This design was run with modified .lib files in place of the original ASAP7 PDK's. Gate delays, capacitances and power were changed (see the excerpt below), so these are not the results of the original ASAP7. The PDK's .lef, .gds and wire RC files are unchanged.

--- src/rtl/sprite_lane_spawner_pkg.sv ---
// sprite_lane_spawner_pkg: shared screen geometry, spawner defaults and spawn-decision encoding.
// Rev 1.0
`default_nettype none

package sprite_lane_spawner_pkg;

  localparam int WINDOW_WIDTH  = 640;
  localparam int WINDOW_HEIGHT = 480;

  localparam int DEF_NUM_SLOTS       = 3;
  localparam int DEF_SPRITE_W        = 52;
  localparam int DEF_SPRITE_H        = 19;
  localparam int DEF_SPAWN_X         = WINDOW_WIDTH + DEF_SPRITE_W;
  localparam int DEF_Y_BASE          = 240;
  localparam int DEF_RAND_W          = 7;
  localparam int DEF_GAP_MIN         = 200;
  localparam int DEF_GAP_FULL_RELOAD = 50;
  localparam int DEF_GAP_SKIP_RELOAD = 80;
  localparam int DEF_SKIP_THRESH     = 10;
  localparam int DEF_STEP            = 1;
  localparam int DEF_XW              = 11;
  localparam int DEF_ADDR_W          = 17;

  localparam int SLOT_IDX_W = 3;

  typedef enum logic [1:0] {
    SPAWN_COUNT = 2'd0,
    SPAWN_FULL  = 2'd1,
    SPAWN_SKIP  = 2'd2,
    SPAWN_LOAD  = 2'd3
  } spawn_act_e;

  function automatic int gap_width(input int gap_min);
    return (gap_min < 1) ? 1 : $clog2(gap_min + 1);
  endfunction

endpackage

`default_nettype wire

--- src/rtl/sprite_lane_spawner_slot.sv ---
// sprite_lane_spawner_slot: one sprite's enable/position state plus its per-pixel hit test.
// Rev 1.0
`default_nettype none

module sprite_lane_spawner_slot
  import sprite_lane_spawner_pkg::*;
#(
  parameter int SPRITE_W = DEF_SPRITE_W,
  parameter int SPRITE_H = DEF_SPRITE_H,
  parameter int SPAWN_X  = DEF_SPAWN_X,
  parameter int STEP     = DEF_STEP,
  parameter int XW       = DEF_XW
) (
  input  logic          clk,
  input  logic          rst,
  input  logic          clear_i,
  input  logic          load_i,
  input  logic [XW-1:0] load_y_i,
  input  logic          step_en_i,
  input  logic [9:0]    h_cnt_i,
  input  logic [9:0]    v_cnt_i,
  output logic          en_o,
  output logic          hit_o,
  output logic [XW:0]   col_o,
  output logic [XW:0]   row_o
);

  localparam int EW = XW + 1;

  logic          en_q, en_d;
  logic [XW-1:0] xpos_q, xpos_d;
  logic [XW-1:0] ypos_q, ypos_d;

  // A load only ever targets a slot that was idle, so it never collides with a move.
  always_comb begin
    en_d   = en_q;
    xpos_d = xpos_q;
    ypos_d = ypos_q;
    if (load_i) begin
      en_d   = 1'b1;
      xpos_d = XW'(SPAWN_X);
      ypos_d = load_y_i;
    end else if (step_en_i && en_q) begin
      if (xpos_q == '0) begin
        en_d = 1'b0;
      end else if (xpos_q < XW'(STEP)) begin
        xpos_d = '0;
      end else begin
        xpos_d = xpos_q - XW'(STEP);
      end
    end
  end

  always_ff @(posedge clk or negedge rst) begin
    if (!rst) begin
      en_q   <= 1'b0;
      xpos_q <= '0;
      ypos_q <= '0;
    end else if (clear_i) begin
      en_q   <= 1'b0;
      xpos_q <= '0;
      ypos_q <= '0;
    end else begin
      en_q   <= en_d;
      xpos_q <= xpos_d;
      ypos_q <= ypos_d;
    end
  end

  // One extra bit so h_cnt+SPRITE_W never wraps against the position.
  logic [EW-1:0] h_e, v_e, x_e, y_e, w_e, hgt_e;

  assign h_e   = EW'(h_cnt_i);
  assign v_e   = EW'(v_cnt_i);
  assign x_e   = {1'b0, xpos_q};
  assign y_e   = {1'b0, ypos_q};
  assign w_e   = EW'(SPRITE_W);
  assign hgt_e = EW'(SPRITE_H);

  assign en_o  = en_q;
  assign hit_o = en_q && (h_e < x_e) && ((h_e + w_e) >= x_e)
                      && (v_e < y_e) && ((v_e + hgt_e) >= y_e);
  assign col_o = h_e + w_e - x_e;
  assign row_o = v_e + hgt_e - y_e;

endmodule

`default_nettype wire

--- src/rtl/sprite_lane_spawner.sv ---
// sprite_lane_spawner: N-slot background sprite spawner/scroller with registered per-pixel ROM addressing.
// Rev 1.0
`default_nettype none

module sprite_lane_spawner
  import sprite_lane_spawner_pkg::*;
#(
  parameter int NUM_SLOTS       = DEF_NUM_SLOTS,
  parameter int SPRITE_W        = DEF_SPRITE_W,
  parameter int SPRITE_H        = DEF_SPRITE_H,
  parameter int SPAWN_X         = DEF_SPAWN_X,
  parameter int Y_BASE          = DEF_Y_BASE,
  parameter int RAND_W          = DEF_RAND_W,
  parameter int GAP_MIN         = DEF_GAP_MIN,
  parameter int GAP_FULL_RELOAD = DEF_GAP_FULL_RELOAD,
  parameter int GAP_SKIP_RELOAD = DEF_GAP_SKIP_RELOAD,
  parameter int SKIP_THRESH     = DEF_SKIP_THRESH,
  parameter int STEP            = DEF_STEP,
  parameter int XW              = DEF_XW,
  parameter int ADDR_W          = DEF_ADDR_W
) (
  input  logic                  clk,
  input  logic                  rst,
  input  logic                  tick,
  input  logic                  run,
  input  logic                  clear,
  input  logic [RAND_W-1:0]     rand_val,
  input  logic [9:0]            h_cnt,
  input  logic [9:0]            v_cnt,
  output logic                  pix_hit,
  output logic [SLOT_IDX_W-1:0] pix_slot,
  output logic [ADDR_W-1:0]     pix_addr,
  output logic [NUM_SLOTS-1:0]  slot_en
);

  localparam int GAP_W = gap_width(GAP_MIN);

  logic                 step;
  logic [NUM_SLOTS-1:0] en, hit, load, free_oh;
  logic [XW:0]          col [NUM_SLOTS];
  logic [XW:0]          row [NUM_SLOTS];
  logic [XW-1:0]        load_y;
  logic [GAP_W-1:0]     gap_q, gap_d;
  spawn_act_e           act;

  assign step   = tick && run;
  assign load_y = XW'(Y_BASE) - XW'(rand_val);

  generate
    for (genvar i = 0; i < NUM_SLOTS; i++) begin : g_slot
      sprite_lane_spawner_slot #(
        .SPRITE_W (SPRITE_W),
        .SPRITE_H (SPRITE_H),
        .SPAWN_X  (SPAWN_X),
        .STEP     (STEP),
        .XW       (XW)
      ) u_slot (
        .clk       (clk),
        .rst       (rst),
        .clear_i   (clear),
        .load_i    (load[i]),
        .load_y_i  (load_y),
        .step_en_i (step),
        .h_cnt_i   (h_cnt),
        .v_cnt_i   (v_cnt),
        .en_o      (en[i]),
        .hit_o     (hit[i]),
        .col_o     (col[i]),
        .row_o     (row[i])
      );
    end
  endgenerate

  always_comb begin
    logic found;
    free_oh = '0;
    found   = 1'b0;
    for (int i = 0; i < NUM_SLOTS; i++) begin
      if (!en[i] && !found) begin
        free_oh[i] = 1'b1;
        found      = 1'b1;
      end
    end
  end

  // Every spawn decision looks only at pre-tick enables, so a slot retiring this tick stays unavailable.
  always_comb begin
    act = SPAWN_COUNT;
    if (gap_q < GAP_W'(GAP_MIN)) begin
      act = SPAWN_COUNT;
    end else if (&en) begin
      act = SPAWN_FULL;
    end else if (rand_val < RAND_W'(SKIP_THRESH)) begin
      act = SPAWN_SKIP;
    end else begin
      act = SPAWN_LOAD;
    end
  end

  always_comb begin
    gap_d = gap_q;
    load  = '0;
    if (step) begin
      case (act)
        SPAWN_COUNT: gap_d = gap_q + GAP_W'(1);
        SPAWN_FULL:  gap_d = GAP_W'(GAP_FULL_RELOAD);
        SPAWN_SKIP:  gap_d = GAP_W'(GAP_SKIP_RELOAD);
        SPAWN_LOAD: begin
          gap_d = '0;
          load  = free_oh;
        end
        default:     gap_d = gap_q;
      endcase
    end
  end

  logic                  w_hit;
  logic [SLOT_IDX_W-1:0] w_slot;
  logic [XW:0]           w_col, w_row;
  logic [ADDR_W-1:0]     w_addr;

  always_comb begin
    w_hit  = 1'b0;
    w_slot = '0;
    w_col  = '0;
    w_row  = '0;
    for (int i = NUM_SLOTS - 1; i >= 0; i--) begin
      if (hit[i]) begin
        w_hit  = 1'b1;
        w_slot = SLOT_IDX_W'(i);
        w_col  = col[i];
        w_row  = row[i];
      end
    end
  end

  assign w_addr = w_hit ? (ADDR_W'(w_row) * ADDR_W'(SPRITE_W) + ADDR_W'(w_col)) : '0;

  logic                  pix_hit_q;
  logic [SLOT_IDX_W-1:0] pix_slot_q;
  logic [ADDR_W-1:0]     pix_addr_q;

  always_ff @(posedge clk or negedge rst) begin
    if (!rst) begin
      gap_q      <= '0;
      pix_hit_q  <= 1'b0;
      pix_slot_q <= '0;
      pix_addr_q <= '0;
    end else if (clear) begin
      gap_q      <= '0;
      pix_hit_q  <= 1'b0;
      pix_slot_q <= '0;
      pix_addr_q <= '0;
    end else begin
      gap_q      <= gap_d;
      pix_hit_q  <= w_hit;
      pix_slot_q <= w_slot;
      pix_addr_q <= w_addr;
    end
  end

  assign pix_hit  = pix_hit_q;
  assign pix_slot = pix_slot_q;
  assign pix_addr = pix_addr_q;
  assign slot_en  = en;

endmodule

`default_nettype wire

--- config.mk ---
export PLATFORM = asap7
export DESIGN_NAME = sprite_lane_spawner
export DESIGN_NICKNAME = d
export VERILOG_FILES = /design/src/rtl/sprite_lane_spawner_pkg.sv /design/src/rtl/sprite_lane_spawner_slot.sv /design/src/rtl/sprite_lane_spawner.sv
export SDC_FILE = /design/constraint.sdc
export NUM_CORES = 1
export LEC_CHECK = 0
export BC_NLDM_LIB_FILES = /design/modified/asap7sc7p5t_AO_RVT_FF_nldm_211120.lib /design/modified/asap7sc7p5t_INVBUF_RVT_FF_nldm_220122.lib /design/modified/asap7sc7p5t_OA_RVT_FF_nldm_211120.lib /design/modified/asap7sc7p5t_SIMPLE_RVT_FF_nldm_211120.lib /design/modified/asap7sc7p5t_SEQ_RVT_FF_nldm_220123.lib
export BUFFER_PORTS_ARGS = -buffer_cell BUFx2_ASAP7_75t_R
export CORE_ASPECT_RATIO = 2
export CORE_MARGIN = 1.5
export CORE_UTILIZATION = 55
export CORNER = BC
export DETAILED_ROUTE_END_ITERATION = 7
export GPL_TIMING_DRIVEN = 0
export MAX_ROUTING_LAYER = M5
export PLACE_DENSITY = 0.8
export SETUP_SLACK_MARGIN = 50.0
export SLEW_MARGIN = 15
export SYNTH_ARGS = -nofsm -noshare
export SYNTH_HDL_FRONTEND = slang
export SYNTH_SLANG_ARGS = --single-unit
--- constraint.sdc ---
# times in ps, capacitances in fF
create_clock -name clk -period 2530 [get_ports clk]
set_input_delay 253 -clock clk [delete_from_list [all_inputs] [get_ports clk]]
set_output_delay 253 -clock clk [all_outputs]
set_load 10 [all_outputs]
--- asap7_excerpts/config.mk ---
# Some lines of asap7/config.mk
# A value set with ?= is a default, which the design's own settings replace.
export DONT_USE_CELLS          = *x1p*_ASAP7* *xp*_ASAP7*
export DONT_USE_CELLS          += SDF* ICG*
export MIN_ROUTING_LAYER       ?= M2
export MIN_CLK_ROUTING_LAYER   ?= M4
export MAX_ROUTING_LAYER       ?= M7
--- asap7_excerpts/tech.lef ---
# Some lines of asap7/lef/asap7_tech_1x_201209.lef
LAYER M1
  TYPE ROUTING ;
  DIRECTION VERTICAL ;
  PITCH 0.036 ;
  WIDTH 0.018 ;
END M1
LAYER M2
  TYPE ROUTING ;
  DIRECTION HORIZONTAL ;
  WIDTH 0.018 ;
  PITCH 0.045 0.036 ;
END M2
LAYER M3
  TYPE ROUTING ;
  DIRECTION VERTICAL ;
  PITCH 0.036 ;
  WIDTH 0.018 ;
END M3
LAYER M4
  TYPE ROUTING ;
  DIRECTION HORIZONTAL ;
  PITCH 0.048 ;
  WIDTH 0.024 ;
END M4
LAYER M5
  TYPE ROUTING ;
  DIRECTION VERTICAL ;
  PITCH 0.048 ;
  WIDTH 0.024 ;
END M5
LAYER M6
  TYPE ROUTING ;
  DIRECTION HORIZONTAL ;
  PITCH 0.064 ;
  WIDTH 0.032 ;
END M6
LAYER M7
  TYPE ROUTING ;
  DIRECTION VERTICAL ;
  PITCH 0.064 ;
  WIDTH 0.032 ;
  TYPE ROUTING ;
  DIRECTION VERTICAL ;
END M7
# Some lines of asap7/lef/asap7sc7p5t_28_R_1x_220121a.lef
SITE asap7sc7p5t
  CLASS CORE ;
  SIZE 0.054 BY 0.270 ;
END asap7sc7p5t
--- asap7_excerpts/setRC.tcl ---
# Some lines of asap7/setRC.tcl
# Resistance in kohm and capacitance in fF, per um of wire. Final timing uses extracted values instead.
set_layer_rc -layer M2 -resistance 4.62311E-02 -capacitance 1.84542E-01
set_layer_rc -layer M3 -resistance 3.63251E-02 -capacitance 1.53955E-01
set_layer_rc -layer M4 -resistance 2.03083E-02 -capacitance 1.89434E-01
set_layer_rc -layer M5 -resistance 1.93005E-02 -capacitance 1.71593E-01
set_layer_rc -layer M6 -resistance 1.18619E-02 -capacitance 1.76146E-01
set_layer_rc -layer M7 -resistance 1.25311E-02 -capacitance 1.47030E-01
set_wire_rc -signal -resistance 3.23151E-02 -capacitance 1.73323E-01
set_wire_rc -clock -resistance 5.13971E-02 -capacitance 1.44549E-01
--- asap7_excerpts/modified/cells.lib ---
/* modified .lib: these are not the original PDK's values */
/* Excerpt of the modified library that the flow read. Cells: for some kinds of gate, the type with
   the most total area after synthesis (run 1). It also covers part of the worst setup path after
   layout (run 1). Some of that path's arcs have their delay table, with only the index points near
   the path's slews and loads. Where several tables fit an arc's edges, the slowest sets its delay;
   tables that set no delay on this path are left out. The other tables are samples, cut to their
   first index points. All files have the units and conditions of the first. Everything else is left
   out. */
/* /design/modified/asap7sc7p5t_AO_RVT_FF_nldm_211120.lib (modified) */
library (asap7sc7p5t_AO_RVT_FF_nldm_211120) {
  delay_model : table_lookup;
  capacitive_load_unit (1,ff);
  leakage_power_unit : "1pW";
  time_unit : "1ps";
  voltage_unit : "1V";
  input_threshold_pct_fall : 50;
  input_threshold_pct_rise : 50;
  nom_voltage : 0.77;
  output_threshold_pct_fall : 50;
  output_threshold_pct_rise : 50;
  slew_lower_threshold_pct_fall : 10;
  slew_lower_threshold_pct_rise : 10;
  slew_upper_threshold_pct_fall : 90;
  slew_upper_threshold_pct_rise : 90;
  lu_table_template (delay_template_7x7_x1) {
    variable_1 : input_net_transition;
    variable_2 : total_output_net_capacitance;
  }
  cell (AO21x1_ASAP7_75t_R) {
    area : 0.08748;
    leakage_power () {
      value : 104.159;
    }
    pin (Y) {
      direction : output;
      function : "(A1 * A2) + (B)";
    }
    pin (A1) {
      direction : input;
      capacitance : 0.669609;
    }
    pin (A2) {
      direction : input;
      capacitance : 0.684907;
    }
    pin (B) {
      direction : input;
      capacitance : 0.68522;
    }
  }
  cell (AO221x1_ASAP7_75t_R) {
    area : 0.1458;
    pin (Y) {
      direction : output;
      function : "(A1 * A2) + (B1 * B2) + (C)";
      timing () {
        related_pin : "B1";
        timing_sense : positive_unate;
        timing_type : combinational;
        when : "(A1 * !A2 * B2 * !C)";
        cell_fall (delay_template_7x7_x1) {
          index_1 ("10, 20, 40");
          index_2 ("0.72, 1.44, 2.88");
          values ( \
            "24.2087, 27.2736, 32.3662", \
            "27.5796, 30.6192, 35.7122", \
            "32.9767, 36.0706, 41.3364" \
          );
        }
      }
    }
    pin (A1) {
      direction : input;
      capacitance : 0.56635;
    }
    pin (A2) {
      direction : input;
      capacitance : 0.529429;
    }
    pin (B1) {
      direction : input;
      capacitance : 0.61607;
    }
    pin (B2) {
      direction : input;
      capacitance : 0.580593;
    }
    pin (C) {
      direction : input;
      capacitance : 0.577165;
    }
  }
}
/* /design/modified/asap7sc7p5t_INVBUF_RVT_FF_nldm_220122.lib (modified) */
library (asap7sc7p5t_INVBUF_RVT_FF_nldm_211120) {
  lu_table_template (delay_template_7x7_x1) {
    variable_1 : input_net_transition;
    variable_2 : total_output_net_capacitance;
  }
  cell (BUFx2_ASAP7_75t_R) {
    area : 0.0729;
    leakage_power () {
      value : 172.218;
    }
    pin (Y) {
      direction : output;
      function : "A";
      timing () {
        related_pin : "A";
        timing_sense : positive_unate;
        timing_type : combinational;
        cell_rise (delay_template_7x7_x1) {
          index_1 ("5, 10, 20, 40");
          index_2 ("2.88, 5.76, 11.52");
          values ( \
            "20.5983, 26.1758, 36.7294", \
            "22.6874, 28.2683, 38.82", \
            "26.3843, 31.951, 42.5012", \
            "31.5302, 37.1154, 47.7662" \
          );
        }
      }
    }
    pin (A) {
      direction : input;
      capacitance : 0.582812;
    }
  }
  cell (INVx1_ASAP7_75t_R) {
    area : 0.04374;
    leakage_power () {
      value : 43.3795;
    }
    pin (Y) {
      direction : output;
      function : "!A";
      timing () {
        related_pin : "A";
        timing_sense : negative_unate;
        timing_type : combinational;
        cell_fall (delay_template_7x7_x1) {
          index_1 ("80, 160");
          index_2 ("5.76, 11.52");
          values ( \
            "48.8089, 72.6579", \
            "62.8059, 95.1306" \
          );
        }
      }
    }
    pin (A) {
      direction : input;
      capacitance : 0.711065;
    }
  }
}
/* /design/modified/asap7sc7p5t_OA_RVT_FF_nldm_211120.lib (modified) */
library (asap7sc7p5t_OA_RVT_FF_nldm_211120) {
  lu_table_template (delay_template_7x7_x1) {
    variable_1 : input_net_transition;
    variable_2 : total_output_net_capacitance;
  }
  power_lut_template (power_template_7x7_x1) {
    variable_1 : input_transition_time;
    variable_2 : total_output_net_capacitance;
  }
  cell (OA21x2_ASAP7_75t_R) {
    area : 0.10206;
    leakage_power () {
      value : 235.602;
    }
    pin (Y) {
      direction : output;
      function : "(A1 * B) + (A2 * B)";
      timing () {
        related_pin : "A2";
        timing_sense : positive_unate;
        timing_type : combinational;
        cell_rise (delay_template_7x7_x1) {
          index_1 ("20, 40, 80");
          index_2 ("1.44, 2.88");
          values ( \
            "35.5466, 40.2062", \
            "42.4094, 47.1907", \
            "51.4996, 56.3599" \
          );
        }
      }
      internal_power () {
        related_pin : "B";
        when : "(!A1 * A2)";
        rise_power (power_template_7x7_x1) {
          index_1 ("5, 10");
          index_2 ("1.44, 2.88, 5.76");
          values ( \
            "0.294063, 0.307672, 0.322836", \
            "0.286072, 0.298778, 0.314748" \
          );
        }
      }
    }
    pin (A1) {
      direction : input;
      capacitance : 0.587439;
    }
    pin (A2) {
      direction : input;
      capacitance : 0.616065;
    }
    pin (B) {
      direction : input;
      capacitance : 0.604505;
    }
  }
}
/* /design/modified/asap7sc7p5t_SIMPLE_RVT_FF_nldm_211120.lib (modified) */
library (asap7sc7p5t_SIMPLE_RVT_FF_nldm_250407) {
  lu_table_template (delay_template_7x7) {
    variable_1 : input_net_transition;
    variable_2 : total_output_net_capacitance;
  }
  power_lut_template (power_template_7x7) {
    variable_1 : input_transition_time;
    variable_2 : total_output_net_capacitance;
  }
  cell (AND3x1_ASAP7_75t_R) {
    area : 0.08748;
    cell_leakage_power : 113.489;
    leakage_power () {
      value : 113.489;
    }
    pin (Y) {
      direction : output;
      function : "(A * B * C)";
    }
    pin (A) {
      direction : input;
      capacitance : 0.574923;
    }
    pin (B) {
      direction : input;
      capacitance : 0.538953;
    }
    pin (C) {
      direction : input;
      capacitance : 0.567967;
    }
  }
  cell (AND5x1_ASAP7_75t_R) {
    area : 0.11664;
    pin (Y) {
      direction : output;
      function : "(A * B * C * D * E)";
      timing () {
        related_pin : "A";
        timing_sense : positive_unate;
        timing_type : combinational;
        cell_rise (delay_template_7x7) {
          index_1 ("20, 40, 80");
          index_2 ("5.76, 11.52");
          values ( \
            "47.0213, 64.7116", \
            "51.7611, 69.5081", \
            "57.8418, 75.9305" \
          );
        }
      }
    }
    pin (A) {
      direction : input;
      capacitance : 0.497887;
    }
    pin (B) {
      direction : input;
      capacitance : 0.458514;
    }
    pin (C) {
      direction : input;
      capacitance : 0.457271;
    }
    pin (D) {
      direction : input;
      capacitance : 0.456988;
    }
    pin (E) {
      direction : input;
      capacitance : 0.493156;
    }
  }
  cell (FAx1_ASAP7_75t_R) {
    area : 0.20412;
    cell_leakage_power : 226.871;
    leakage_power () {
      value : 226.871;
    }
    pin (CON) {
      direction : output;
      function : "(!A * !B) + (!A * !CI) + (!B * !CI)";
      timing () {
        related_pin : "CI";
        timing_sense : negative_unate;
        timing_type : combinational;
        when : "(!A * B)";
        cell_rise (delay_template_7x7) {
          index_1 ("40, 80");
          index_2 ("2.88, 5.76");
          values ( \
            "72.4273, 102.817", \
            "93.9698, 128.856" \
          );
        }
      }
    }
    pin (SN) {
      direction : output;
      function : "(A * B * !CI) + (A * !B * CI) + (!A * B * CI) + (!A * !B * !CI)";
    }
    pin (A) {
      direction : input;
      capacitance : 2.71756;
    }
    pin (B) {
      direction : input;
      capacitance : 2.98183;
    }
    pin (CI) {
      direction : input;
      capacitance : 2.19622;
    }
  }
  cell (NAND2x1_ASAP7_75t_R) {
    area : 0.08748;
    cell_leakage_power : 151.157;
    leakage_power () {
      value : 151.157;
    }
    pin (Y) {
      direction : output;
      function : "(!A) + (!B)";
    }
    pin (A) {
      direction : input;
      capacitance : 1.29478;
    }
    pin (B) {
      direction : input;
      capacitance : 1.29666;
    }
  }
  cell (NAND3x1_ASAP7_75t_R) {
    area : 0.16038;
    pin (Y) {
      direction : output;
      function : "(!A) + (!B) + (!C)";
      timing () {
        related_pin : "B";
        timing_sense : negative_unate;
        timing_type : combinational;
        cell_rise (delay_template_7x7) {
          index_1 ("40, 80, 160");
          index_2 ("0.72, 1.44");
          values ( \
            "30.9379, 35.8106", \
            "42.4512, 48.6955", \
            "60.3261, 68.4496" \
          );
        }
      }
    }
    pin (A) {
      direction : input;
      capacitance : 1.70482;
    }
    pin (B) {
      direction : input;
      capacitance : 1.65835;
    }
    pin (C) {
      direction : input;
      capacitance : 1.60009;
    }
  }
  cell (NOR2x1_ASAP7_75t_R) {
    area : 0.08748;
    cell_leakage_power : 64.2221;
    leakage_power () {
      value : 64.2221;
    }
    pin (Y) {
      direction : output;
      function : "(!A * !B)";
      timing () {
        related_pin : "A";
        timing_sense : negative_unate;
        timing_type : combinational;
        cell_rise (delay_template_7x7) {
          index_1 ("5, 10, 20");
          index_2 ("0.72, 1.44");
          values ( \
            "11.6009, 14.8308", \
            "13.6847, 17.0176", \
            "16.3692, 20.343" \
          );
        }
      }
    }
    pin (A) {
      direction : input;
      capacitance : 1.41627;
    }
    pin (B) {
      direction : input;
      capacitance : 1.43545;
    }
  }
  cell (OR3x1_ASAP7_75t_R) {
    area : 0.08748;
    cell_leakage_power : 125.228;
    leakage_power () {
      value : 125.228;
    }
    pin (Y) {
      direction : output;
      function : "(A) + (B) + (C)";
    }
    pin (A) {
      direction : input;
      capacitance : 0.738675;
    }
    pin (B) {
      direction : input;
      capacitance : 0.692901;
    }
    pin (C) {
      direction : input;
      capacitance : 0.730283;
    }
  }
  cell (OR5x1_ASAP7_75t_R) {
    area : 0.11664;
    pin (Y) {
      direction : output;
      function : "(A) + (B) + (C) + (D) + (E)";
      timing () {
        related_pin : "E";
        timing_sense : positive_unate;
        timing_type : combinational;
        cell_fall (delay_template_7x7) {
          index_1 ("20, 40, 80");
          index_2 ("1.44, 2.88");
          values ( \
            "42.5132, 48.4418", \
            "45.2646, 51.1993", \
            "48.8407, 54.9536" \
          );
        }
      }
    }
    pin (A) {
      direction : input;
      capacitance : 0.641094;
    }
    pin (B) {
      direction : input;
      capacitance : 0.5904;
    }
    pin (C) {
      direction : input;
      capacitance : 0.588136;
    }
    pin (D) {
      direction : input;
      capacitance : 0.588594;
    }
    pin (E) {
      direction : input;
      capacitance : 0.634663;
    }
  }
  cell (TIEHIx1_ASAP7_75t_R) {
    area : 0.04374;
    cell_leakage_power : 0.985924;
    leakage_power () {
      value : 0.985924;
    }
    pin (H) {
      direction : output;
      function : "1";
    }
  }
  cell (XNOR2x2_ASAP7_75t_R) {
    area : 0.16038;
    cell_leakage_power : 302.555;
    leakage_power () {
      value : 302.555;
    }
    pin (Y) {
      direction : output;
      function : "(A * B) + (!A * !B)";
      timing () {
        related_pin : "A";
        timing_sense : negative_unate;
        timing_type : combinational;
        when : "!B";
        cell_fall (delay_template_7x7) {
          index_1 ("40, 80, 160");
          index_2 ("2.88, 5.76");
          values ( \
            "52.4222, 58.9503", \
            "59.268, 65.8156", \
            "68.3705, 74.9158" \
          );
        }
      }
      internal_power () {
        related_pin : "B";
        rise_power (power_template_7x7) {
          index_1 ("5, 10, 20");
          index_2 ("1.44, 2.88");
          values ( \
            "1.47345, 1.4967", \
            "1.45937, 1.48123", \
            "1.45084, 1.47314" \
          );
        }
      }
    }
    pin (A) {
      direction : input;
      capacitance : 1.13635;
    }
    pin (B) {
      direction : input;
      capacitance : 1.06506;
    }
  }
}
/* /design/modified/asap7sc7p5t_SEQ_RVT_FF_nldm_220123.lib (modified) */
library (asap7sc7p5t_SEQ_RVT_FF_nldm_220123) {
  lu_table_template (delay_template_7x7) {
    variable_1 : input_net_transition;
    variable_2 : total_output_net_capacitance;
  }
  power_lut_template (passive_power_template_7x1) {
    variable_1 : input_transition_time;
  }
  cell (DFFASRHQNx1_ASAP7_75t_R) {
    area : 0.37908;
    leakage_power () {
      value : 383.249;
    }
    pin (QN) {
      direction : output;
      function : "IQN";
      timing () {
        related_pin : "CLK";
        timing_sense : non_unate;
        timing_type : rising_edge;
        cell_rise (delay_template_7x7) {
          index_1 ("5, 10, 20");
          index_2 ("0.72, 1.44");
          values ( \
            "72.7795, 79.7373", \
            "75.7642, 82.742", \
            "81.0986, 88.0771" \
          );
        }
      }
    }
    pin (CLK) {
      direction : input;
      capacitance : 0.593719;
      internal_power () {
        when : "(!D * !RESETN * !SETN * !QN)";
        rise_power (passive_power_template_7x1) {
          index_1 ("5, 10");
          values ( \
            "0.39471, 0.388999" \
          );
        }
      }
    }
    pin (D) {
      direction : input;
      capacitance : 0.735646;
    }
    pin (RESETN) {
      direction : input;
      capacitance : 0.947433;
    }
    pin (SETN) {
      direction : input;
      capacitance : 1.37406;
    }
    ff (IQN,IQNN) {
      clear : "!SETN";
      clocked_on : "CLK";
      next_state : "!D";
      preset : "!RESETN";
    }
  }
}
# results with the modified .lib
### Word-level counts from Yosys, hierarchy flattened

Index checks and enable logic that the tools add are counted.

| storage, ports and cells | value |
|---|---|
| register bits after elaboration | 98 |
| latch bits | 0 |
| bits in writable memories | 0 |
| memory bits (read-only) | 0 |
| bits of input ports | 32 |
| output and inout port bits | 24 |
| logic and storage cells | 154 |
| memories kept | 0 |

| cells by class | value |
|---|---|
| add/sub/neg operators | 14 |
| multiply operators | 1 |
| divide/modulo/power cells | 0 |
| order comparisons | 17 |
| eq/ne operators | 6 |
| shift operators | 0 |
| muxes and demuxes | 61 |
| bitwise gates (word level) | 0 |
| reduce and logical (&&, ||, !) cells | 42 |

Operator list:

| cell | number |
|---|---|
| 11-bit two-way mux | 21 |
| 12-bit by 11-bit greater-or-equal comparator with 1-bit output | 6 |
| 12-bit two-way mux | 6 |
| 12-bit by 11-bit subtractor with 12-bit output | 6 |
| 10-bit by 11-bit < comparator with 1-bit output | 6 |
| 17-bit two-way mux | 2 |
| 11-bit logical NOT | 3 |
| 11-bit by 1-bit < comparator with 1-bit output (second input constant) | 3 |
| 11-bit by 1-bit subtractor with 11-bit output (second input constant) | 3 |
| 8-bit case mux with 4 select lines | 1 |
| 1-bit two-way mux | 21 |
| 1-bit logical AND | 18 |
| 3-bit nonzero test | 6 |
| 17-bit by 12-bit adder with 17-bit output | 1 |
| 8-bit two-way mux | 2 |
| 12-bit by 4-bit multiplier with 15-bit output (second input constant) | 1 |
| 3-bit two-way mux | 5 |
| 2-bit AND reduction | 6 |
| 10-bit by 5-bit adder with 11-bit output (second input constant) | 1 |
| 10-bit by 6-bit adder with 11-bit output (second input constant) | 1 |
| 3-bit != test (second input constant) | 3 |
| 8-bit by 7-bit subtractor with 9-bit output (first input constant) | 1 |
| 8-bit by 1-bit adder with 8-bit output (second input constant) | 1 |
| 8-bit < comparator (second input constant) | 1 |
| other kinds (8) | 16 |

### Longest topological paths before layout

Gate-level depths: netlist (run 1).

| depth | value |
|---|---|
| depth after elaboration | 12 |
| depth in mapped cells | 24 |
| gate-level depth less buffers | 21 |

### Cells and area by module

Synthesis (run 1) repeated with hierarchy kept, for this count alone.

| second synthesis, totals | value |
|---|---|
| cells, all modules | 1,593 |
| area, all modules | 198.638 um^2 |

By module, submodules not included:

| module | times used | cells each | area an instance (um^2) | sequential area each (um^2) |
|---|---|---|---|---|
| sprite_lane_spawner_slot | 3 | 379 | 47.691 | 8.719 |
| sprite_lane_spawner | 1 | 456 | 55.564 | 10.614 |

### Worst setup path before layout (run 1)

OpenSTA, ideal clock, no wires.

| path | value |
|---|---|
| path kind | in2reg |
| start point | in v_cnt[0] |
| end point | reg pix_addr_q[7], in the netlist pix_addr[7] |
| setup time | 30.0 ps |
| arrival time | 1,263.7 ps |
| data required time | 2,500.0 ps |
| path slack | 1,236.3 ps |
| stages on the path | 23 |
| buffers on the path | 2 |
| cell sequence | BUFx2 -> XNOR2x2 -> INVx1 -> FAx1 -> INVx1 -> FAx1 -> FAx1 -> INVx1 -> MAJx2 -> AO21x1 -> AO221x1 -> OA211x2 -> OA211x2 -> BUFx4f -> OR5x1 -> OA33x2 -> NAND2x1 -> XNOR2x2 -> NAND3x1 -> AND5x1 -> MAJx2 -> OA21x2 -> OA21x2 |

| between the ends | value |
|---|---|
| word-level cells in the longest chain between the ends | 10 |
| elaborated cells on any way between the ends | 29 |
| those cells by class | 5 x add/sub; 1 x mul; 6 x order compare; 11 x mux; 6 x reduce/logical |

Ends and longest elaborated chain:

| element | line | text |
|---|---|---|
| from (decl) | sprite_lane_spawner.sv:29 | `input logic [9:0] v_cnt,` |
| 10-bit by 5-bit adder with 11-bit output or 10-bit by 11-bit < comparator with 1-bit output (tied branches) | sprite_lane_spawner_slot.sv:82, sprite_lane_spawner_slot.sv:84 |  |
| 12-bit by 11-bit greater-or-equal comparator with 1-bit output or 1-bit logical AND (tied branches) | sprite_lane_spawner_slot.sv:82 | `&& (v_e < y_e) && ((v_e + hgt_e) >= y_e);` |
| 1-bit logical AND | sprite_lane_spawner_slot.sv:82 |  |
| 12-bit two-way mux (3 in series) | sprite_lane_spawner.sv:128 | `if (hit[i]) begin` |
| 12-bit by 4-bit multiplier with 15-bit output | sprite_lane_spawner.sv:137 | `assign w_addr = w_hit ? (ADDR_W'(w_row) * ADDR_W'(SPRITE_W) + ADDR_W'(w_col)) : '0;` |
| 17-bit by 12-bit adder with 17-bit output | sprite_lane_spawner.sv:137 |  |
| 17-bit two-way mux (*) | sprite_lane_spawner.sv:137 |  |
| 17-bit two-way mux (*) | sprite_lane_spawner.sv:149 | `end else if (clear) begin` |
| to (signal assigned) | sprite_lane_spawner.sv:158 | `pix_addr_q <= w_addr;` |
| to (decl) | sprite_lane_spawner.sv:141 | `logic [ADDR_W-1:0] pix_addr_q;` |

Mark *: on every way between the ends. The rest lies on a longest branch, timed or not.
A chain may end at the register's enable or synchronous reset.

### Final worst setup path (run 1)

Same ends and word-level chain as after synthesis.

### The excerpt's cells in the synthesized netlist (run 1)

Instances and area:

| library cell | number | area of all instances (um^2) |
|---|---|---|
| DFFASRHQNx1 | 81 | 30.705 |
| XNOR2x2 | 48 | 7.698 |
| OA21x2 | 57 | 5.817 |
| BUFx2 | 73 | 5.322 |
| AND3x1 | 58 | 5.074 |
| AO21x1 | 58 | 5.074 |
| FAx1 | 22 | 4.491 |
| NAND2x1 | 41 | 3.587 |
| INVx1 | 79 | 3.455 |
| AO221x1 | 20 | 2.916 |
| NOR2x1 | 33 | 2.887 |
| OR3x1 | 32 | 2.799 |
| AND5x1 | 11 | 1.283 |
| NAND3x1 | 6 | 0.962 |
| OR5x1 | 3 | 0.350 |
| TIEHIx1 | 1 | 0.044 |
| types not in the excerpt (31) | 313 | 38.127 |
| all cells | 936 | 120.591 |

### Cell delays on the worst setup path of the routed design (run 1)

With extracted wires. A load is pins plus wire; the timer also models wire resistance, so a delay can differ from the table's value at that load.

| start of the path | value |
|---|---|
| path kind | in2reg |
| arrival at the input port | 253.0 ps |

Arc by arc:

| library cell | timing arc | edges | wire delay to the input (ps) | slew at the input (ps) | load (fF) | arc delay (ps) | arrival at the output (ps) |
|---|---|---|---|---|---|---|---|
| BUFx2 | A->Y | rise->rise | 0.0 | 0.1 | 4.63 | 21.7 | 274.7 |
| BUFx2 | A->Y | rise->rise | 0.8 | 23.6 | 10.11 | 40.0 | 315.4 |
| XNOR2x2 | A->Y | rise->fall | 1.5 | 47.6 | 3.76 | 55.6 | 372.6 |
| INVx1 | A->Y | fall->rise | 0.1 | 23.4 | 6.34 | 36.0 | 408.6 |
| FAx1 | B->CON | rise->fall | 0.3 | 58.1 | 0.93 | 49.1 | 458.0 |
| INVx1 | A->Y | fall->rise | 0.1 | 65.2 | 2.23 | 31.2 | 489.3 |
| FAx1 | CI->CON | rise->fall | 0.1 | 39.0 | 2.35 | 55.6 | 545.1 |
| FAx1 | CI->CON | fall->rise | 0.1 | 73.4 | 4.64 | 111.1 | 656.3 |
| INVx1 | A->Y | rise->fall | 0.4 | 158.2 | 6.54 | 66.6 | 723.3 |
| MAJx2 | B->Y | fall->fall | 0.7 | 91.1 | 0.72 | 76.4 | 800.4 |
| AO21x1 | A2->Y | fall->fall | 0.0 | 18.2 | 0.90 | 21.0 | 821.4 |
| AO221x1 | B1->Y | fall->fall | 0.1 | 10.3 | 1.41 | 27.2 | 848.7 |
| OA211x2 | A2->Y | fall->fall | 0.2 | 15.8 | 3.87 | 54.4 | 903.3 |
| OA211x2 | A1->Y | fall->fall | 0.4 | 32.6 | 1.12 | 50.6 | 954.3 |
| BUFx4f | A->Y | fall->fall | 0.0 | 18.7 | 8.88 | 28.3 | 982.6 |
| OR5x1 | E->Y | fall->fall | 1.1 | 21.7 | 2.00 | 44.8 | 1,028.5 |
| OA33x2 | B1->Y | fall->fall | 0.6 | 22.0 | 2.49 | 57.2 | 1,086.3 |
| NAND2x1 | B->Y | fall->rise | 0.3 | 28.1 | 2.28 | 29.1 | 1,115.7 |
| XNOR2x2 | B->Y | rise->fall | 0.1 | 36.4 | 8.09 | 60.4 | 1,176.2 |
| NAND3x1 | B->Y | fall->rise | 1.0 | 41.4 | 0.65 | 30.8 | 1,208.0 |
| AND5x1 | A->Y | rise->rise | 0.1 | 30.3 | 3.07 | 41.0 | 1,249.1 |
| MAJx2 | B->Y | rise->rise | 0.4 | 28.8 | 3.42 | 56.3 | 1,305.8 |
| OA21x2 | A2->Y | rise->rise | 0.4 | 31.3 | 0.69 | 36.9 | 1,343.1 |
| OA21x2 | A1->Y | rise->rise | 0.1 | 13.2 | 0.82 | 31.4 | 1,374.5 |

| end of the path | value |
|---|---|
| arrival time | 1,374.6 ps |
| data required time | 2,577.2 ps |
| path slack | 1,202.7 ps |

# results with the modified .lib
==> run_results.csv, run 1 <==
group,metric,value,unit
route,post_drt_wl_per_cell,2.369,um
setup_path,critical_path.cell_chain,"BUFx2 > BUFx2 > XNOR2x2 > INVx1 > FAx1 > INVx1 > FAx1 > FAx1 > INVx1 > MAJx2 > AO21x1 > AO221x1 > OA211x2 > OA211x2 > BUFx4f > OR5x1 > OA33x2 > NAND2x1 > XNOR2x2 > NAND3x1 > AND5x1 > MAJx2 > OA21x2 > OA21x2",
placed_design,hpwl,2346,um
synth,synth_compound_area_share,29.14,%
synth,synthAdderAreaFrac,6.227,%
sta,min_period,1327,ps
route,drt_iter0_drc,244,
synth,ys_ff_latch,81,
synth,ys_types,47,
synth,synth-simple-area-share,22.91,%
worst_hold_path,min_path_type,"reg -> reg",
setup_path,critPathMaxStageDelay,111,ps
die,die_area,322.5,sq um
sta,hold_viol,0,
cts,clkTransAtPathRegs,29,ps
cells_and_area,drive_gt1_share,39.98,%
synth,yosys-top-cells-area,"DFFASRHQNx1 25%, XNOR2x2 6.4%, OA21x2 4.8%",
sta,fin_skew,5.304,ps
power,p_per_area,839.5,nW/um^2
setup_path,reg2reg_slack,1372,ps
setup_path,crit_type,"in -> reg",
synth,ys.flop_type,"DFFASRHQNx1",
route,via_count,9512,
sta,rsz0062_at_grt,"no",
synth,synth_xor_area_share,8.258,%
setup_path,cp_top_family,"adder cells",
synth,syn_area_per_cell,0.1288,sq um
setup_path,cp-end-kind,"flip-flop",
setup_path,cp.required,2577,ps
route,first_pass_iters,4,
synth,synth_comb_area_leader,"compound AO/OA/AOI/OAI gates",
worst_hold_path,holdPathEnd,"gap_q[7]",
cells_and_area,fillers,1246,
sta,min_period_over_period,52.46,%
grt,m4_usage,1.565,%
route,route.detailed.drc,0,
synth,yosysSeqAreaShare,25.46,%
sta,tns,0,ps
route,ant_nets,0,
route,drt-total-wl,2918,um
grt,overflow,0,
synth,synth_top_area_share,25.46,%
synth,postSynthCellCount,936,
setup_path,worstRegToRegCells,21,
cts,tritoncts,"built",
cts,post-cts-setup-buffers,0,
grt,grt_pass1_vias,8659,
cells_and_area,nNetsFinal,1128,
grt,m2_usage,19.22,%
cts,ctsResizeCount,0,
cells_and_area,area_growth,11.32,%
die,fp.coreArea,216.7,sq um
cts,cts_buffer_depth,2,
grt,top_usage_layer,"M3",
setup_path,start_kind,"input pin",
grt,grt_usage,14.05,%
cells_and_area,num_antenna_cells,0,
sta,worst_pin_slew,158.2,ps
setup_path,cp_slowest_cell,"FAx1",
sta,finalSetupViolCount,0,
synth,yosys.area.top_type,"DFFASRHQNx1",
synth,synthesis.area,120.6,sq um
power,power,112.7,uW
setup_path,reg2reg_from,"g_slot[0].u_slot.ypos_q[0]",
power,max-vdd-ir-drop,396.8,uV
job,cap_violations,0,
setup_path,rr_endpoint,"pix_addr[7]",
synth,ys_warn_count,1,
die,die_y,23.94,um
sta,fmax,753.4,MHz
power,p_leak,148.1,nW
grt,grtUsagem3,26.89,%
grt,grt_pass1_wl,4427,um
setup_path,crit_arrival,1375,ps
die,io-pin-count,56,
outcome,status,"finished, final reports clean",
sta,slew_viol_final,0,
cts,clockRootBuffer,"BUFx4",
worst_hold_path,min_delay_path_depth,2,
die,start_util,55.66,%
cts,cts_hold_buf,0,
cts,cts_buffers,9,
setup_path,critPathBufInv,6,
setup_path,crit_fanout,10,
synth,async_flop_share,100.0,%
grt,grt_start_max_net_pins,34,
cts,clk_latency,73,ps
cts,htree_levels,3,
cts,cts_sinks,81,
placed_design,io_buffers,38,
placed_design,routabilityCongestion,0.6705,
worst_hold_path,min_from,"gap_q[7]",
die,fp.dieW,13.47,um
route,viasPerCell,7.721,
die,rows,77,
sta,maxSlewHeadroom,50.57,%
-- stage by stage --
stage                     hold slack (ps)  util [%]  instance area, sq um  instances  worst slack (ps)
final                               87.78     61.95                 134.2       1232              1203
after global routing                91.55     61.95                 134.2       1232              1180
after CTS                           87.62     61.95                 134.2       1232              1211
after detailed placement            86.44     61.07                 132.3       1217              1133
after global placement              86.09     60.76                 131.7       1215              1141
after floorplan                     83.80         -                 124.4       1023              1236
-- routing by layer --
metal,routed length (um),up-vias
M3,1742,543
M4,211,104
M6,0,0
M2,840,5383
M1,-,3482
M5,124,0
M7,0,-
-- power breakdown --
part	switching (mW)	total [mW]	internal, mW
clock	0.0207	0.0390	0.0183
combinational	0.0226	0.0398	0.0170
sequential	0.00143	0.0339	0.0325
total	0.0447	0.113	0.0678
-- flip-flops by register name, summed over array words and instances, names as in the netlist --
name,count
g_slot.u_slot.en_o,3
g_slot.u_slot.xpos_q,33
g_slot.u_slot.ypos_q,24
gap_q,8
pix_addr,10
pix_hit,1
pix_slot,2
-- worst max path at each step --
stage | startpoint | endpoint | slack (ps) | cells past startpoint
2_1_floorplan | v_cnt[0] | pix_addr[7] | 1236 | 23
3_3_place_gp | v_cnt[0] | pix_addr[7] | 1141 | 24
3_5_place_dp | v_cnt[0] | pix_addr[7] | 1133 | 24
4_1_cts | v_cnt[0] | pix_addr[7] | 1211 | 24
5_1_grt | v_cnt[0] | pix_addr[7] | 1180 | 24
6_report | v_cnt[0] | pix_addr[7] | 1203 | 24
-- logic make-up after synthesis --
group | count (synthesis)
simple gates | 297
compound gates | 290
buf+inv | 159
flops | 81
xor+xnor | 62
fa+ha+maj | 45
other cells | 2
-- cells in the mapped netlist, types with 3 or more instances --
master and n:
XNOR2x2 48, DFFASRHQNx1 81, NAND3x1 6, AND4x1 12, NOR3x1 4, OAI21x1 21, OA211x2 39, OAI22x1 5
OA31x2 3, NOR2x1 33, INVx1 79, AO32x1 7, OA21x2 57, OA221x2 3, OR2x2 26, AOI21x1 21
AO211x2 3, AO21x1 58, AOI211x1 11, FAx1 22, OA22x2 15, AND5x1 11, AOI22x1 3, AND2x2 54
MAJx2 23, NAND2x1 41, BUFx4f 4, AO22x1 12, OA222x2 6, BUFx2 73, XOR2x2 13, OR3x1 32
OR5x1 3, AO221x1 20, AND3x1 58, OR4x1 15
-- cells in the final DEF (no fill, tap or decap), types with 4 or more instances in the layout --
cell type / Yosys / final
BUFx2: 73 / 110
DFFASRHQNx1: 81 / 81
TIEHIx1: 1 / 81
INVx1: 79 / 79
AO21x1: 58 / 58
AND3x1: 58 / 58
OA21x2: 57 / 57
AND2x2: 54 / 54
XNOR2x2: 48 / 48
NAND2x1: 41 / 41
OA211x2: 39 / 39
NOR2x1: 33 / 33
OR3x1: 32 / 32
OR2x2: 26 / 26
MAJx2: 23 / 23
FAx1: 22 / 22
OAI21x1: 21 / 21
AOI21x1: 21 / 21
AO221x1: 20 / 20
OR4x1: 15 / 15
OA22x2: 15 / 15
XOR2x2: 13 / 13
AND4x1: 12 / 12
AO22x1: 12 / 12
AOI211x1: 11 / 11
AND5x1: 11 / 11
BUFx4: 0 / 10
TIELOx1: 1 / 8
AO32x1: 7 / 7
NAND3x1: 6 / 6
OA222x2: 6 / 6
OAI22x1: 5 / 5
BUFx4f: 4 / 4
NOR3x1: 4 / 4
BUFx16f: 0 / 4
-- worst register-to-register path: cells and delay by family, from the launching register on --
family	cells	stage delay (ps)
flops	1	119
xor+xnor	1	61
buf+inv	3	127
simple gates	5	201
fa+ha+maj	5	351
compound gates	7	280
-- cell type report --
cell class                      instances  area, sq um  area share, %
Tie cell                               89        3.893          2.900
Tap cell                              154        4.491          3.345
Clock inverter                          3       0.2624         0.1955
Timing Repair Buffer                   40        3.426          2.552
Buffer                                 80        6.109          4.551
Sequential cell                        81        30.71          22.87
Multi-Input combinational cell        694        80.23          59.77
Clock buffer                           12        1.662          1.238
Inverter                               79        3.455          2.574
(Power assumes the default switching activity.)
==> inputs of run 2 (changes only) <==
--- a/config.mk
+++ b/config.mk
@@ -14,7 +14,7 @@
 export DETAILED_ROUTE_END_ITERATION = 7
 export GPL_TIMING_DRIVEN = 0
 export MAX_ROUTING_LAYER = M5
-export PLACE_DENSITY = 0.8
+export PLACE_DENSITY = 0.83
 export SETUP_SLACK_MARGIN = 50.0
 export SLEW_MARGIN = 15
 export SYNTH_ARGS = -nofsm -noshare
==> constraint.sdc (replaced) <==
# times in ps, capacitances in fF
create_clock -name clk -period 1080 [get_ports clk]
set_input_delay 108 -clock clk [delete_from_list [all_inputs] [get_ports clk]]
set_output_delay 108 -clock clk [all_outputs]
set_load 10 [all_outputs]
# results with the modified .lib
==> run 2 against run 1 <==
- worst setup slack worse by 1100 ps
- routed wire length is 1.3% lower
- worst hold slack worse by 75 ps
- register-to-register slack worse by 1300 ps
- via count is 0.18% higher
- clock power is 140% higher
- die area stayed put
==> run_results.csv, run 2 (synthesis gave the netlist of run 1 again) <==
group,metric,value,unit
die,fp.coreArea,216.7,sq um
placed_design,routabilityCongestion,0.6790,
route,wl_m4,229,um
cts,clockRootBuffer,"BUFx4",
grt,overflow,0,
setup_path,rr_endpoint,"pix_addr[7]",
cells_and_area,largest-register,"g_slot.u_slot.xpos_q",
power,p_leak,152.0,nW
cells_and_area,final_cell_mix,"109 x BUFx2, 81 x DFFASRHQNx1, 81 x TIEHIx1",
placed_design,io_buffers,38,
cells_and_area,drive_gt1_share,40.86,%
cts,clk_latency,74,ps
cts,cts_buffers,9,
setup_path,crit_type,"in -> reg",
route,ant_nets,0,
job,cap_violations,0,
route,first_pass_iters,4,
power,clock_power_share,35.1,%
grt,grt_usage,13.85,%
route,drt_iter0_drc,299,
power,p_sw,106.8,uW
die,start_util,55.66,%
sta,finalSetupViolCount,0,
cells_and_area,nNetsFinal,1138,
die,rows,77,
route,via_count,9529,
die,die_area,322.5,sq um
sta,min_period_over_period,94.63,%
cts,cts_sinks,81,
sta,maxSlewHeadroom,55.98,%
cells_and_area,fillers,1195,
power,swShare,39.93,%
cells_and_area,area_growth,12.71,%
setup_path,reg2reg_slack,63,ps
grt,grt_start_max_net_pins,35,
die,fp.dieW,13.47,um
route,viasPerCell,7.666,
setup_path,reg2reg_from,"g_slot[0].u_slot.xpos_q[1]",
power,max-vdd-ir-drop,901.2,uV
cells_and_area,num_antenna_cells,0,
route,route.detailed.drc,0,
sta,fin_skew,6.456,ps
route,post_drt_wl_per_cell,2.318,um
placed_design,hpwl,2323,um
cts,cts_hold_buf,0,
cells_and_area,fin_area,135.9,sq um
cells_and_area,final_util,62.73,%
worst_hold_path,min_path_type,"in -> async",
outcome,status,"finished, final reports clean",
setup_path,start_kind,"input pin",
setup_path,cp-end-kind,"flip-flop",
route,m3_wirelength,1744,um
cts,tritoncts,"built",
route,drt-total-wl,2881,um
sta,worst_pin_slew,140.9,ps
sta,min_period,1022,ps
die,die_y,23.94,um
power,p_per_area,1968,nW/um^2
cells_and_area,layout_commonest_cell,"BUFx2",
route,wl_m2,785,um
cts,htree_levels,3,
power,seq_power_share,29.7,%
cells_and_area,largest_reg_flops,33,
setup_path,crit_arrival,1069,ps
setup_path,crit_fanout,10,
cts,cts_buffer_depth,2,
sta,hold_viol,0,
sta,rsz0062_at_grt,"yes",
placed_design,placed_area,132.8,sq um
power,internal-power,160.5,uW
die,io-pin-count,56,
power,combPwrFrac,35.2,%
sta,slew_viol_final,0,
setup_path,worstRegToRegCells,19,
grt,grt_pass1_wl,4375,um
cts,clkTransAtPathRegs,30,ps
grt,grt_pass1_vias,8624,
sta,fmax,978.5,MHz
setup_path,cp.required,1127,ps
-- run 2: changes by cell type in the layout (fill, tap and decap cells not counted), sizes merged --
cell     before  now
BUF         132  142
CKINVDC       0    1
-- run 2: critical path, stage by stage --
cell	delay, ps
BUFx2	25
BUFx12f	26
XNOR2x2	46
INVx3	18
FAx1	30
INVx1	29
FAx1	53
FAx1	79
INVx1	26
BUFx3	33
MAJx2	44
AO21x1	21
AO221x1	28
OA211x2	50
OA211x2	52
BUFx6f	26
OR5x1	38
OA33x2	58
NAND2x1	32
XNOR2x2	60
NAND3x1	23
AND5x1	39
MAJx2	51
OA21x2	37
OA21x2	30
-- run 2: routing by layer --
layer | up-vias | share of wire, % | track usage [%]
M1 | 3502 | - | -
M2 | 5336 | 27 | 18.40
M3 | 611 | 61 | 26.78
M4 | 80 | 7.9 | 1.651
M5 | 0 | 4.2 | 3.650
M6 | 0 | 0 | -
M7 | - | 0 | -
-- run 2: worst max path at each step --
stage,startpoint,endpoint,slack [ps],cells past startpoint
2_1_floorplan,v_cnt[0],pix_addr[7],-10,23
3_3_place_gp,v_cnt[0],pix_addr[7],-104,24
3_5_place_dp,v_cnt[0],pix_addr[7],-107,24
4_1_cts,v_cnt[0],pix_addr[7],50,25
5_1_grt,g_slot[0].u_slot.ypos_q[1],pix_addr[7],36,22
6_report,v_cnt[0],pix_addr[7],58,25
-- run 2: cell type report --
cell class,count,area (sq um),share of cell area [%]
Buffer,80,6.503,4.784
Tie cell,89,3.893,2.864
Timing Repair Buffer,50,4.301,3.165
Multi-Input combinational cell,694,80.23,59.03
Clock buffer,12,1.662,1.223
Clock inverter,4,0.6124,0.4505
Sequential cell,81,30.71,22.59
Inverter,79,3.514,2.585
Tap cell,154,4.491,3.304
-- run 2: power groups by stage --
| stage | Sequential, mW | Clock, mW | Combinational (mW) |
|---|---|---|---|
| after floorplan | 0.0815 | 0 | 0.0773 |
| after global placement | 0.0818 | 0 | 0.0905 |
| after detailed placement | 0.0819 | 0 | 0.0923 |
| after CTS | 0.0794 | 0.0946 | 0.0926 |
| after global routing | 0.0797 | 0.0982 | 0.0964 |
| final | 0.0795 | 0.0940 | 0.0941 |
-- run 2: what timing repair did --
action	4_1_cts	5_1_grt
setup buffers	7	3
hold endpoints to repair	0	0
gates resized for setup	0	1
setup endpoints to repair	6	4
pin swaps	5	1
-- run 2: per-stage QoR --
step | power [mW] | hold slack (ps) | worst slack, ps | instances | setup TNS, ps
2_1_floorplan | 0.1588 | 74.70 | -10.40 | 1023 | -10.40
3_3_place_gp | 0.1724 | 85.96 | -104.2 | 1215 | -423.2
3_5_place_dp | 0.1743 | 88.13 | -107.3 | 1217 | -450.4
4_1_cts | 0.2666 | 11.12 | 50.13 | 1240 | 0
5_1_grt | 0.2743 | 6.888 | 36.45 | 1243 | 0
6_report | 0.2675 | 13.23 | 57.99 | 1243 | 0
==> inputs of run 3 (changes only) <==
--- a/config.mk
+++ b/config.mk
@@ -12,7 +12,6 @@
 export CORE_UTILIZATION = 55
 export CORNER = BC
 export DETAILED_ROUTE_END_ITERATION = 7
-export GPL_TIMING_DRIVEN = 0
 export MAX_ROUTING_LAYER = M5
 export PLACE_DENSITY = 0.83
 export SETUP_SLACK_MARGIN = 50.0
# results with the modified .lib
==> run 3 against run 2 <==
- maximum frequency up 1.5%
- sequential power up 2%
- largest cell class unchanged
- routed wire length down 5.9%
- clock power down 2.8%
- sequential share of layout area up 0.96 points
- count of clock-buffer cells in the layout down 1
==> run_results.csv, run 3 (synthesis gave the netlist of run 1 again) <==
group,metric,value,unit
setup_path,critical_path.cell_chain,"NOR2x1 > BUFx3 > FAx1 > INVx1 > FAx1 > FAx1 > INVx1 > BUFx3 > OR4x1 > AND4x1 > AO221x1 > OA211x2 > OA211x2 > OR5x1 > OA33x2 > NAND2x1 > XNOR2x2 > NAND3x1 > AND5x1 > MAJx2 > OA21x2 > OA21x2",
die,rows,77,
sta,slew_viol_final,0,
route,first_pass_iters,4,
route,route.detailed.drc,0,
die,start_util,55.66,%
cts,clkTransAtPathRegs,31,ps
power,p_leak,140.9,nW
setup_path,reg2reg_from,"g_slot[0].u_slot.ypos_q[0]",
route,drt_iter0_drc,257,
route,via_count,9172,
placed_design,dp_slack,6.465,ps
placed_design,dpl.cell_count,1159,
setup_path,critPathMaxStageDelay,102,ps
placed_design,io_buffers,47,
cts,cts_sinks,81,
sta,maxSlewHeadroom,26.61,%
outcome,status,"finished, final reports clean",
power,power,258.6,uW
setup_path,crit_type,"reg -> reg",
cts,htree_levels,3,
setup_path,reg2reg_slack,73,ps
cells_and_area,fillers,1148,
die,die_area,322.5,sq um
cts,cts_buffers,9,
grt,overflow,0,
sta,finalSetupViolCount,0,
sta,hold_viol,0,
route,ant_nets,0,
sta,min_period_over_period,93.22,%
sta,fin_skew,6.407,ps
grt,grt_start_max_net_pins,50,
die,io-pin-count,56,
cts,clockRootBuffer,"BUFx4",
setup_path,crit_top_cell,"FAx1",
setup_path,start_kind,"flip-flop",
sta,worst_slack,73.20,ps
grt,grt_usage,13.18,%
job,cap_violations,0,
cts,cts_buffer_depth,2,
route,drt-total-wl,2712,um
die,die_y,23.94,um
power,max-vdd-ir-drop,1109,uV
sta,rsz0062_at_grt,"no",
setup_path,cp.required,1128,ps
cells_and_area,drive_gt1_share,37.29,%
placed_design,hpwl,2155,um
cells_and_area,stdcell_count,1181,
die,fp.coreArea,216.7,sq um
cells_and_area,final_util,60.17,%
setup_path,crit_arrival,1055,ps
setup_path,cp-end-kind,"flip-flop",
sta,hold_ws,15.21,ps
worst_hold_path,min_path_type,"in -> async",
placed_design,routabilityCongestion,0.6582,
cells_and_area,largest-register,"g_slot.u_slot.xpos_q",
grt,grt_pass1_wl,4214,um
setup_path,rr_endpoint,"pix_addr[7]",
setup_path,cp_slowest_cell,"DFFASRHQNx1",
setup_path,crit_fanout,7,
sta,worst_pin_slew,234.8,ps
cells_and_area,largest_reg_flops,33,
cells_and_area,nNetsFinal,1077,
cells_and_area,final_cell_mix,"81 x DFFASRHQNx1, 81 x TIEHIx1, 76 x INVx1",
cts,clk_latency,74,ps
die,fp.dieW,13.47,um
setup_path,worstRegToRegCells,22,
cells_and_area,num_antenna_cells,0,
sta,fmax,993.2,MHz
cts,tritoncts,"built",
grt,grt_pass1_vias,8394,
power,p_per_area,1984,nW/um^2
cells_and_area,area_growth,8.113,%
route,post_drt_wl_per_cell,2.296,um
sta,min_period,1007,ps
route,viasPerCell,7.766,
-- run 3: cell types whose count changed in the layout (fill, tap and decap cells not counted), sizes merged --
cell | before | now
BUF | 142 | 80
-- run 3: worst max-delay path by stage --
stage,from,end
final,g_slot[0].u_slot.ypos_q[0],pix_addr[7]
after global routing,g_slot[0].u_slot.ypos_q[0],pix_addr[7]
after CTS,g_slot[0].u_slot.ypos_q[0],pix_addr[7]
after detailed placement,v_cnt[0],pix_addr[7]
after global placement,v_cnt[0],pix_addr[7]
after floorplan,v_cnt[0],pix_addr[7]
-- run 3: critical path: cells and delay by family, from the launching register on --
kind	cells	cell delay [ps]
AO/OA/AOI/OAI	6	265
adder cells (fa/ha/maj)	4	217
AND/OR/NAND/NOR	7	205
buffers and inverters	4	127
flip-flops	1	102
XOR/XNOR	1	61
-- run 3: through the flow --
step	setup TNS (ps)	area [sq um]
after detailed placement	0	127.6
after floorplan	-10.40	124.8
after CTS	0	129.9
final	0	130.4
after global placement	0	127.6
after global routing	0	130.4
-- run 3: cell type report --
| type | instances | area [sq um] | area share, % |
|---|---|---|---|
| inverter | 79 | 3.514 | 2.695 |
| tap | 154 | 4.491 | 3.444 |
| clock buffer | 11 | 1.560 | 1.197 |
| sequential | 81 | 30.71 | 23.55 |
| timing repair buffer | 69 | 5.365 | 4.115 |
| multi-input combinational | 694 | 80.23 | 61.54 |
| clock inverter | 4 | 0.6124 | 0.4697 |
| tie | 89 | 3.893 | 2.986 |
-- run 3: power breakdown --
part	internal (mW)	switching, mW	total (mW)
Combinational	0.0365	0.0494	0.0860
Sequential	0.0761	0.00511	0.0812
Clock	0.0414	0.0500	0.0914
-- run 3: timing repair --
| action | in CTS | in global routing |
|---|---|---|
| hold endpoints to repair | 0 | 0 |
| setup buffers | 2 | 5 |
| resized for setup | 0 | 1 |
| pin swaps | 3 | 8 |
| hold buffers | 0 | 0 |
| setup endpoints to repair | 3 | 1 |
-- run 3: per-layer routing --
metal	GRT usage (%)	wire length (um)	up-vias
M7	-	0	-
M6	-	0	0
M5	3.445	112	0
M4	2.083	209	75
M3	24.83	1631	517
M2	17.87	759	5200
M1	-	-	3380
